<file path="src/rtl/iter_muldiv_if.sv">
// rtl/iter_muldiv_if.sv - request/result bundle for the iterative multiply/divide unit
// Purpose: groups the operation request, HI/LO write path and result signals.
// Ports (master drives / slave drives):
//   master -> slave : start, op[1:0], a, b, hi_we, lo_we, wdata
//   slave -> master : busy, done, hi, lo
interface iter_muldiv_if #(
  parameter int WIDTH = 32
);
  logic             start;
  logic [1:0]       op;
  logic [WIDTH-1:0] a;
  logic [WIDTH-1:0] b;
  logic             hi_we;
  logic             lo_we;
  logic [WIDTH-1:0] wdata;
  logic             busy;
  logic             done;
  logic [WIDTH-1:0] hi;
  logic [WIDTH-1:0] lo;

  modport master (
    output start, op, a, b, hi_we, lo_we, wdata,
    input  busy, done, hi, lo
  );

  modport slave (
    input  start, op, a, b, hi_we, lo_we, wdata,
    output busy, done, hi, lo
  );
endinterface

</file>
<file path="src/rtl/iter_muldiv.sv">
// rtl/iter_muldiv.sv - radix-2 iterative mult/multu/div/divu with HI/LO registers
// Purpose: one-bit-per-cycle shift-add multiply and restoring divide on operand
//   magnitudes, with sign correction applied once on the final cycle.
// Ports:
//   clk   - rising-edge clock
//   reset - asynchronous active-high reset
//   bus   - iter_muldiv_if.slave: start/op/a/b request, hi_we/lo_we/wdata
//           direct HI/LO writes, busy/done status, hi/lo result registers
module iter_muldiv #(
  parameter int WIDTH = 32
) (
  input  logic          clk,
  input  logic          reset,
  iter_muldiv_if.slave  bus
);
  localparam int CW = $clog2(WIDTH);

  typedef enum logic [1:0] {IDLE, RUN, FIN} state_t;

  state_t           state;
  logic             op_div;
  logic             sign_a;
  logic             sign_b;
  logic             b_zero;
  logic [WIDTH-1:0] opd;    // multiplicand (mult) or divisor (div) magnitude
  logic [WIDTH-1:0] p_hi;   // product high half / partial remainder
  logic [WIDTH-1:0] p_lo;   // multiplier bits shifting out / quotient shifting in
  logic [CW-1:0]    cnt;
  logic [WIDTH-1:0] hi_r;
  logic [WIDTH-1:0] lo_r;
  logic             done_r;

  logic             a_neg;
  logic             b_neg;
  logic [WIDTH-1:0] a_mag;
  logic [WIDTH-1:0] b_mag;
  logic [WIDTH-1:0] mul_add;
  logic [WIDTH:0]   mul_sum;
  logic [WIDTH:0]   div_shift;
  logic             div_ge;
  logic [WIDTH-1:0] div_diff;
  logic             res_neg;
  logic [2*WIDTH-1:0] prod_res;
  logic [WIDTH-1:0] quo_res;
  logic [WIDTH-1:0] rem_res;

  always_comb begin
    a_neg     = ~bus.op[0] & bus.a[WIDTH-1];
    b_neg     = ~bus.op[0] & bus.b[WIDTH-1];
    a_mag     = a_neg ? -bus.a : bus.a;
    b_mag     = b_neg ? -bus.b : bus.b;

    // Multiply step: add multiplicand when the current multiplier bit is set,
    // then shift the {carry, p_hi, p_lo} chain right by one.
    mul_add   = p_lo[0] ? opd : '0;
    mul_sum   = {1'b0, p_hi} + {1'b0, mul_add};

    // Restoring divide step: shift in the next dividend bit, subtract if it fits.
    div_shift = {p_hi, p_lo[WIDTH-1]};
    div_ge    = div_shift >= {1'b0, opd};
    div_diff  = div_shift[WIDTH-1:0] - opd;

    // Sign flags are only ever set for signed ops, so unsigned ops pass through.
    // With a zero divisor p_hi ends up holding |a|; negating it back by the
    // dividend sign restores the original a, and the all-ones quotient is kept.
    res_neg   = sign_a ^ sign_b;
    prod_res  = res_neg ? -{p_hi, p_lo} : {p_hi, p_lo};
    quo_res   = b_zero ? '1 : (res_neg ? -p_lo : p_lo);
    rem_res   = sign_a ? -p_hi : p_hi;
  end

  always_ff @(posedge clk or posedge reset) begin
    if (reset) begin
      state  <= IDLE;
      op_div <= 1'b0;
      sign_a <= 1'b0;
      sign_b <= 1'b0;
      b_zero <= 1'b0;
      opd    <= '0;
      p_hi   <= '0;
      p_lo   <= '0;
      cnt    <= '0;
      hi_r   <= '0;
      lo_r   <= '0;
      done_r <= 1'b0;
    end else begin
      done_r <= 1'b0;
      case (state)
        IDLE: begin
          if (bus.hi_we) hi_r <= bus.wdata;
          if (bus.lo_we) lo_r <= bus.wdata;
          if (bus.start) begin
            op_div <= bus.op[1];
            sign_a <= a_neg;
            sign_b <= b_neg;
            b_zero <= (bus.b == '0);
            opd    <= bus.op[1] ? b_mag : a_mag;
            p_lo   <= bus.op[1] ? a_mag : b_mag;
            p_hi   <= '0;
            cnt    <= '0;
            state  <= RUN;
          end
        end
        RUN: begin
          if (op_div) begin
            p_hi <= div_ge ? div_diff : div_shift[WIDTH-1:0];
            p_lo <= {p_lo[WIDTH-2:0], div_ge};
          end else begin
            p_hi <= mul_sum[WIDTH:1];
            p_lo <= {mul_sum[0], p_lo[WIDTH-1:1]};
          end
          cnt <= cnt + CW'(1);
          if (cnt == CW'(WIDTH-1)) state <= FIN;
        end
        FIN: begin
          if (op_div) begin
            hi_r <= rem_res;
            lo_r <= quo_res;
          end else begin
            {hi_r, lo_r} <= prod_res;
          end
          done_r <= 1'b1;
          state  <= IDLE;
        end
        default: state <= IDLE;
      endcase
    end
  end

  assign bus.busy = (state != IDLE);
  assign bus.done = done_r;
  assign bus.hi   = hi_r;
  assign bus.lo   = lo_r;
endmodule

</file>
<file path="src/flat_wrapper.sv">
// flat-port wrapper written by rule: the top's interface ports become plain ports
module iter_muldiv_flat 
#(
  parameter int WIDTH = 32
)
  (clk, reset, bus_start, bus_op, bus_a, bus_b, bus_hi_we, bus_lo_we, bus_wdata, bus_busy, bus_done, bus_hi, bus_lo);
  iter_muldiv_if #(.WIDTH(WIDTH)) bus_i ();
  input  logic clk;
  input  logic reset;
  input wire logic [$bits(bus_i.start)-1:0] bus_start;
  input wire logic [$bits(bus_i.op)-1:0] bus_op;
  input wire logic [$bits(bus_i.a)-1:0] bus_a;
  input wire logic [$bits(bus_i.b)-1:0] bus_b;
  input wire logic [$bits(bus_i.hi_we)-1:0] bus_hi_we;
  input wire logic [$bits(bus_i.lo_we)-1:0] bus_lo_we;
  input wire logic [$bits(bus_i.wdata)-1:0] bus_wdata;
  output wire logic [$bits(bus_i.busy)-1:0] bus_busy;
  output wire logic [$bits(bus_i.done)-1:0] bus_done;
  output wire logic [$bits(bus_i.hi)-1:0] bus_hi;
  output wire logic [$bits(bus_i.lo)-1:0] bus_lo;
  assign bus_i.start = bus_start;
  assign bus_i.op = bus_op;
  assign bus_i.a = bus_a;
  assign bus_i.b = bus_b;
  assign bus_i.hi_we = bus_hi_we;
  assign bus_i.lo_we = bus_lo_we;
  assign bus_i.wdata = bus_wdata;
  assign bus_busy = bus_i.busy;
  assign bus_done = bus_i.done;
  assign bus_hi = bus_i.hi;
  assign bus_lo = bus_i.lo;
  iter_muldiv #(.WIDTH(WIDTH)) u_core (.clk(clk), .reset(reset), .bus(bus_i));
endmodule
</file>
<file path="config.mk">
export PLATFORM = ihp-sg13g2
export DESIGN_NAME = iter_muldiv_flat
export DESIGN_NICKNAME = d
export VERILOG_FILES = /design/src/rtl/iter_muldiv_if.sv /design/src/rtl/iter_muldiv.sv /design/src/flat_wrapper.sv
export SDC_FILE = /design/constraint.sdc
export NUM_CORES = 1
export LEC_CHECK = 0
export BUFFER_PORTS_ARGS = -buffer_cell sg13g2_buf_2
export CAP_MARGIN = 10
export CORE_ASPECT_RATIO = 0.75
export CORE_MARGIN = 24
export CORE_UTILIZATION = 50
export DETAILED_ROUTE_END_ITERATION = 12
export PLACE_DENSITY = 0.69
export SLEW_MARGIN = 10
export SYNTH_ARGS = -nofsm -noshare
export SYNTH_HDL_FRONTEND = slang
export SYNTH_SLANG_ARGS = --single-unit
</file>
<file path="constraint.sdc">
create_clock -name clk -period 5.7 [get_ports clk]
set_clock_uncertainty 0.05 [all_clocks]
set_input_delay 1.71 -clock clk [delete_from_list [all_inputs] [get_ports clk]]
set_output_delay 1.71 -clock clk [all_outputs]
set_load 0.05 [all_outputs]
</file>
# Word-level counts from Yosys, hierarchy flattened
# Cells that the tools add are included.
[word_totals]
regBits = 172
latch_bits = 0
ramBits = 0
mem_bits_ro = 0
in_bits = 103
elab_cells = 70
mem_count = 0
[op_classes]
addsub = 8
n_mul = 0
div = 0
magnitude_cmp = 1
eq_ne = 7
shift = 0
muxes = 28
n_bitwise = 4
reduce_logical = 10
[op_table]
columns = ["operator", "n"]
rows = [
  ["$mux 32", 17],
  ["$pmux 32 s2", 4],
  ["$neg 32->32", 4],
  ["$mux 64", 1],
  ["$neg 64->64", 1],
  ["$add 32x32->33", 1],
  ["$ge 33x32->1", 1],
  ["$logic_not 32->1", 1],
  ["$sub 32x32->32", 1],
  ["$pmux 5 s2", 1],
  ["$reduce_and 2->1", 5],
  ["$ne 2x2->1 const B", 3],
  ["$reduce_bool 2->1", 3],
  ["$add 5x1->5 const B", 1],
  ["$eq 5x5->1 const B", 1],
  ["$mux 5", 1],
  ["$mux 2", 2],
  ["$pmux 2 s2", 1],
  ["$and 1x1->1", 2],
  ["$eq 2x1->1 const B", 1],
  ["$eq 2x2->1 const B", 1],
  ["$logic_not 2->1", 1],
  ["$ne 2x1->1 const B", 1],
  ["$mux 1", 1],
  ["other kinds (2)", 2],
]

# Longest topological paths before layout
# Gate-level depths: netlist of the first run.
[depth]
depth_word = 6
depth_mapped = 20
ltp_nobuf = 13

# Worst setup path before layout of the first run
# Ideal clock, no wire load.
[synth_path]
path_type = "input port to flip-flop"
start = "input bus_b[1]"
end = "register u_core.opd[30]"
setup_time_ns = 0.126
arrival_time_ns = 3.560
path_slack_ns = 1.963
cell_stages = 17
path_cell_list = "buf_1 > nor4_1 > and4_1 > buf_1 > nand4_1 > buf_1 > nor4_1 > nand2b_1 > buf_2 > nand2b_1 > buf_1 > nor3_1 > nand2b_1 > nand2_1 > xor2_1 > mux2_1 > o21ai_1"
[synth_between]
elab_chain_len = 3
[synth_lines]
columns = ["element", "line", "text"]
rows = [
  ["from (decl)", "flat_wrapper.sv:13", "input wire logic [$bits(bus_i.b)-1:0] bus_b;"],
  ["$neg 32->32", "iter_muldiv.sv:51", "b_mag = b_neg ? -bus.b : bus.b;"],
  ["$mux 32", "iter_muldiv.sv:51", ""],
  ["$mux 32", "iter_muldiv.sv:97", "opd <= bus.op[1] ? b_mag : a_mag;"],
  ["to (signal assigned)", "iter_muldiv.sv:97", ""],
  ["to (decl)", "iter_muldiv.sv:25", "logic [WIDTH-1:0] opd;"],
]
# Every way passes these cells.
# A chain may end at the register's enable or synchronous reset.

# Worst setup path in the final report of the first run
[layout_path]
start = "input bus_a[0]"
end = "register u_core.p_lo[30]"
[layout_between]
elab_chain_len = 5
[layout_lines]
columns = ["element", "line", "text"]
rows = [
  ["from (decl)", "flat_wrapper.sv:12", "input wire logic [$bits(bus_i.a)-1:0] bus_a;"],
  ["$neg 32->32", "iter_muldiv.sv:50", "a_mag = a_neg ? -bus.a : bus.a;"],
  ["$mux 32", "iter_muldiv.sv:50", ""],
  ["$mux 32", "iter_muldiv.sv:98", "p_lo <= bus.op[1] ? a_mag : b_mag;"],
  ["$mux 32", "iter_muldiv.sv:92", "if (bus.start) begin"],
  ["$pmux 32 s2", "iter_muldiv.sv:88", "case (state)"],
  ["to (signal assigned)", "iter_muldiv.sv:98", ""],
  ["to (signal assigned)", "iter_muldiv.sv:107", "p_lo <= {p_lo[WIDTH-2:0], div_ge};"],
  ["to (signal assigned)", "iter_muldiv.sv:110", "p_lo <= {mul_sum[0], p_lo[WIDTH-1:1]};"],
  ["to (decl)", "iter_muldiv.sv:27", "logic [WIDTH-1:0] p_lo;"],
]
# Every way passes these cells. The select of a mux whose other input is x is not followed.

==> results of run 1 <==
## state kept, by name, summed over array words and instances, names as in the netlist, 2 cells and up
name / cells
u_core.bus.hi: 32
u_core.p_lo: 32
u_core.cnt: 5
u_core.p_hi: 32
u_core.bus.lo: 32
u_core.state: 2
u_core.opd: 32
## cell type report
cell class,instances,area [um2]
clock buffers,49,2220
clock inverters,12,65.3
fillers,3272,24800
inverters,81,454
multi-input cells,1776,18100
flip-flops and latches,172,8430
repair buffers,396,3190
## routing by layer
metal	wire, um	global-route usage, %	up-vias
Metal1	-	-	8301
Metal2	36100	26.9	8132
Metal3	41700	22.9	683
Metal4	4250	0.529	39
Metal5	377	0.0525	-
## power by group through the flow
| stage | Combinational (mW) | Sequential, mW | Clock (mW) |
|---|---|---|---|
| after floorplan | 3.67 | 2.83 | 0 |
| after CTS | 4.83 | 2.86 | 1.75 |
| final | 4.93 | 2.87 | 1.76 |
| after global routing | 5.36 | 2.92 | 1.81 |
| after global placement | 4.70 | 2.84 | 0 |
| after detailed placement | 4.79 | 2.86 | 0 |
## worst max-delay path: stages
cell and delay (ps):
buf_2 90, nor4_2 190, nand4_1 280, nor4_2 260
nand4_1 290, nor3_2 200, nand3b_1 300, nand3b_1 220
or3_2 210, nand2_1 50, xor2_1 80, nand2_1 60
nand3_1 90, a22oi_1 100
## per-stage QoR
stage	total power, mW	std cells
after floorplan	6.49	2323
after global placement	7.55	2425
after detailed placement	7.65	2425
after CTS	9.44	2486
after global routing	10.1	2486
final	9.56	2486
## final timing paths
| path | from | end |
|---|---|---|
| max | bus_a[0] | u_core.p_lo[30]$_DFFE_PP0P_ |
| min | u_core.opd[25]$_DFFE_PP0P_ | u_core.opd[25]$_DFFE_PP0P_ |
| max reg2reg | u_core.p_lo[0]$_DFFE_PP0P_ | u_core.p_hi[31]$_DFFE_PP0P_ |
| min reg2reg | u_core.opd[25]$_DFFE_PP0P_ | u_core.opd[25]$_DFFE_PP0P_ |
| max in group asynchronous | reset | u_core.b_zero$_DFFE_PP0P_ |
| min in group asynchronous | reset | u_core.bus.lo[16]$_DFFE_PP0P_ |
## kinds of logic (layout without fill, tap and decap cells)
family                 after synthesis  in the layout  share of synthesized area (%)
multiplexers                        73             73                           4.49
buffers and inverters              375            538                           10.1
XOR/XNOR                           230            230                           11.3
AO/OA/AOI/OAI                      630            630                           21.2
AND/OR/NAND/NOR                    843            843                           24.3
flip-flops                         172            172                           28.6
## cells in the final DEF (no fill, tap or decap), types with 64 or more instances in the layout
| master | netlist | layout |
|---|---|---|
| a21oi_1 | 170 | 170 |
| a22oi_1 | 95 | 95 |
| buf_1 | 238 | 227 |
| buf_2 | 33 | 168 |
| dfrbpq_1 | 172 | 172 |
| inv_1 | 78 | 90 |
| mux2_1 | 73 | 73 |
| nand2_1 | 228 | 228 |
| nand2b_1 | 80 | 80 |
| nor2_1 | 229 | 229 |
| o21ai_1 | 285 | 285 |
| xnor2_1 | 166 | 166 |
| xor2_1 | 64 | 64 |
==> flow_metrics.env, run 1 <==
export IMPL_clkTransAtPathRegs_ps=20
export IMPL_power_leakage_nw=1730
export IMPL_synth_yosys_warnings=1
export IMPL_whs_path_depth=2
export IMPL_dp_hpwl_mm=67.5
export IMPL_numPortBuffers=168
export IMPL_numCtsBuffers=49
export IMPL_grt_usage_pct=12.5
export IMPL_clock_sinks=172
export IMPL_clkLatencyLatePin_ps=300
export IMPL_cts_root_buf="buf_16"
export IMPL_ys_seq_area_share_pct=28.6
export IMPL_dr_pass1_iters=5
export IMPL_synth_avg_cell_area_um2=12.7
export IMPL_synth_top_area_cell="dfrbpq_1"
export IMPL_final_util_pct=56.7
export IMPL_antenna_found_initial=0
export IMPL_comb_power_share_pct=51.6
export IMPL_rsz0062_at_grt="no"
export IMPL_stdcell_area_um2=32400
export IMPL_syn_nets=2426
export IMPL_seqPwrFrac_pct=30.0
export IMPL_fin_nets=2579
export IMPL_clock_path_buffers=3
export IMPL_via_count=17200
export IMPL_fin_tns_setup_ps=0
export IMPL_post_cts_setup_buffers=0
export IMPL_start_util_pct=51.6
export IMPL_p_clk_share_pct=18.4
export IMPL_crit_arrival_ps=4130
export IMPL_cts_hold_buf=0
export IMPL_synthTopCellsByCount="285 x o21ai_1, 238 x buf_1, 229 x nor2_1"
export IMPL_ys_types=38
export IMPL_syn_inst=2323
export IMPL_max_slew_margin_rel_pct=77.7
export IMPL_ys_top_cells_by_area="dfrbpq_1 29%, o21ai_1 8.8%, xnor2_1 8.2%, buf_1 5.9%, nor2_1 5.6%"
export IMPL_drive_gt1_share_pct=9.17
export IMPL_drv_cap=0
export IMPL_wl_per_cell_um=33.2
export IMPL_drt_iter0_drc=1228
export IMPL_finalMaxSlewViolations=0
export IMPL_overflow=0
export IMPL_tap_cell_count=0
export IMPL_p_sw_share_pct=42.5
export IMPL_outcome="finished with violations"
export IMPL_startpoint_type="primary input"
export IMPL_grt_max_degree=17
export IMPL_irDropWorstVdd_mv=13.5
export IMPL_fp_dieH_um=258
export IMPL_io_pins=169
export IMPL_core_rowCount=54
export IMPL_postRouteAntennaNets=0
export IMPL_dieArea_um2=84900
export IMPL_grt_pass1_wl_mm=122
export IMPL_antenna_cells=0
export IMPL_cts_resized_gates=0
export IMPL_yosysTopAreaCellShare_pct=28.6
export IMPL_critPathMaxFanout=6
export IMPL_drc=0
export IMPL_syn2layout_area_growth_pct=10.0
export IMPL_drv_fanout=1
export IMPL_core_area_um2=57200
export IMPL_setup_violations=0
export IMPL_synth_flop_cell="dfrbpq_1"
export IMPL_yosysMostFrequentCell="o21ai_1"
export IMPL_holdWs_ps=248
export IMPL_required_ps=5810
export IMPL_tritoncts="built"
export IMPL_place_ws_ps=1480
export IMPL_via_per_inst=6.90
export IMPL_fin_crit_sh_pct=70.5
export IMPL_hold_viol_final=0
export IMPL_ys_ff_latch=172
export IMPL_htree_num_levels=5
export IMPL_placed_area_um2=30200
export IMPL_gp_congestion=0.587
export IMPL_worst_pin_slew_ps=559
export IMPL_die_w_um=328
export IMPL_violations="fanout limit"
export IMPL_criticalPathCategory="primary input to flop"
export IMPL_p_int_mw=5.50
export IMPL_max_freq_ghz=0.249
export IMPL_syn_area_um2=29500
export IMPL_switchingPower_mw=4.06
export IMPL_hold_path_class="flop to flop"
export IMPL_rr_worst_depth=17
export IMPL_powerDensity_nw_per_um2=295
export IMPL_r2r_slack_ps=1980
export IMPL_min_period_ps=4020
export IMPL_setup_ws_ps=1680
export IMPL_drt_wl_total_mm=82.4
export IMPL_grt_pass1_vias=16900
export IMPL_endpoint_kind="flop"
Power figures use the tool's default switching activity.
==> run 2, diff against run 1 <==
Settings changed: PLACE_DENSITY 0.69 to 0.72.
Clock period 5.7 ns to 3.3 ns, I/O delays scaled along.
==> flow_metrics.env, run 2 (synthesis gave the netlist of run 1 again) <==
export IMPL_fin_nets=2615
export IMPL_cts_hold_buf=0
export IMPL_clock_sinks=172
export IMPL_tritoncts="built"
export IMPL_antenna_cells=0
export IMPL_setup_violations=0
export IMPL_dieArea_um2=84900
export IMPL_antenna_found_initial=0
export IMPL_clkTransAtPathRegs_ps=20
export IMPL_cpMaxStageDelayCell="nor4_1"
export IMPL_grt_pass1_vias=17100
export IMPL_die_w_um=328
export IMPL_start_util_pct=51.6
export IMPL_crit_arrival_ps=3250
export IMPL_io_pins=169
export IMPL_cp_cell_sequence="buf_2 -> nor4_1 -> and4_1 -> nand4_1 -> nor4_1 -> nand2b_1 -> nand2b_1 -> nor3_1 -> nand2b_1 -> nand2_1 -> xor2_1 -> nand2_1 -> nand3_1 -> a22oi_1"
export IMPL_final_util_pct=57.3
export IMPL_critical_path_top_delay_family="simple AND/OR/NAND/NOR gates"
export IMPL_max_slew_margin_rel_pct=71.9
export IMPL_holdWs_ps=240
export IMPL_cpMostUsedCell="nand2b_1"
export IMPL_fin_crit_sh_pct=94.9
export IMPL_whs_path_depth=2
export IMPL_fp_dieH_um=258
export IMPL_numCtsBuffers=49
export IMPL_irDropWorstVdd_mv=18.8
export IMPL_startpoint_type="primary input"
export IMPL_drc=0
export IMPL_setup_ws_ps=169
export IMPL_drive_gt1_share_pct=9.71
export IMPL_powerDensity_nw_per_um2=511
export IMPL_via_per_inst=6.86
export IMPL_htree_num_levels=5
export IMPL_worst_pin_slew_ps=705
export IMPL_final_common_cell="o21ai_1"
export IMPL_criticalPathCategory="primary input to flop"
export IMPL_drv_cap=0
export IMPL_post_cts_setup_buffers=0
export IMPL_cts_root_buf="buf_16"
export IMPL_drv_fanout=1
export IMPL_power_leakage_nw=1720
export IMPL_overflow=0
export IMPL_crit_path_max_incr_delay_ps=310
export IMPL_cp_depth=14
export IMPL_final_cell_mix="285 x o21ai_1, 247 x buf_1, 229 x nor2_1, 228 x nand2_1, 182 x buf_2"
export IMPL_grt_max_degree=17
export IMPL_hold_path_class="flop to flop"
export IMPL_placed_area_um2=30500
export IMPL_rr_worst_depth=14
export IMPL_cp_num_buf_inv=1
export IMPL_grt_pass1_wl_mm=122
export IMPL_violations="fanout limit"
export IMPL_wl_per_cell_um=32.9
export IMPL_dp_hpwl_mm=67.8
export IMPL_dr_pass1_iters=5
export IMPL_stdcell_area_um2=32800
export IMPL_clkLatencyLatePin_ps=310
export IMPL_core_rowCount=54
export IMPL_core_area_um2=57200
export IMPL_clock_path_buffers=3
export IMPL_place_ws_ps=-20.2
export IMPL_drt_wl_total_mm=83.0
export IMPL_syn2layout_area_growth_pct=11.1
export IMPL_tap_cell_count=0
export IMPL_hold_viol_final=0
export IMPL_drt_iter0_drc=1279
export IMPL_grt_usage_pct=12.5
export IMPL_endpoint_kind="flop"
export IMPL_finalMaxSlewViolations=0
export IMPL_required_ps=3420
export IMPL_gp_congestion=0.595
export IMPL_cts_resized_gates=0
export IMPL_max_freq_ghz=0.319
export IMPL_outcome="finished with violations"
export IMPL_p_total_mw=16.8
export IMPL_rsz0062_at_grt="no"
export IMPL_critPathMaxFanout=6
export IMPL_numPortBuffers=168
export IMPL_via_count=17300
export IMPL_postRouteAntennaNets=0
export IMPL_min_period_ps=3130
## run 2: cell count changes in the layout (fill, tap and decap cells not counted)
cell / change
inv_1: -1
inv_2: +1
buf_8: +1
buf_1: +20
buf_2: +14
buf_4: +1
## run 2: where the power goes
part,switching [mW],internal [mW]
registers,0.791,4.17
logic,5.48,3.29
clock network,0.861,2.16
## run 2: worst reg2reg max path, stage by stage, from the launching register on
cell and delay (ps):
dfrbpq_1 220, buf_2 140, buf_1 160, inv_1 230, a22oi_1 180, nor2_1 100, a21o_1 170, a221oi_1 300
o21ai_1 230, or3_1 190, a22oi_1 160, nand3b_1 140, a221oi_1 400, mux2_1 250, nand3b_1 50
## run 2: layer usage
layer / global-route usage, % / up-vias / wire, um
Metal3: 23.0 / 746 / 42200
Metal2: 26.9 / 8155 / 35700
Metal1: - / 8372 / -
Metal4: 0.499 / 29 / 4730
Metal5: 0.0606 / - / 327
## run 2: worst paths after layout
path                                            endpoint  slack, ps                  startpoint
setup / recovery             u_core.p_lo[30]$_DFFE_PP0P_        170                    bus_b[0]
hold / removal                u_core.opd[26]$_DFFE_PP0P_        240  u_core.opd[26]$_DFFE_PP0P_
setup reg to reg             u_core.p_hi[29]$_DFFE_PP0P_        210  u_core.p_lo[0]$_DFFE_PP0P_
hold reg to reg               u_core.opd[26]$_DFFE_PP0P_        240  u_core.opd[26]$_DFFE_PP0P_
max in group asynchronous  u_core.bus.hi[12]$_DFFE_PP0P_       1480                       reset
min in group asynchronous    u_core.p_hi[15]$_DFFE_PP0P_        980                       reset
## run 2: layout make-up
cell class | instances | area (um2)
multi-input combinational | 1776 | 18100
sequential | 172 | 8430
fill | 3199 | 24500
clock inverter | 12 | 65.3
clock buffer | 49 | 2220
inverter | 81 | 455
timing repair buffer | 432 | 3500
## run 2: through the flow
stage	TNS, ps	cells
finish	0	2522
CTS	0	2520
global route	0	2522
global placement	0	2459
detailed placement	-20.2	2459
floorplan	0	2323
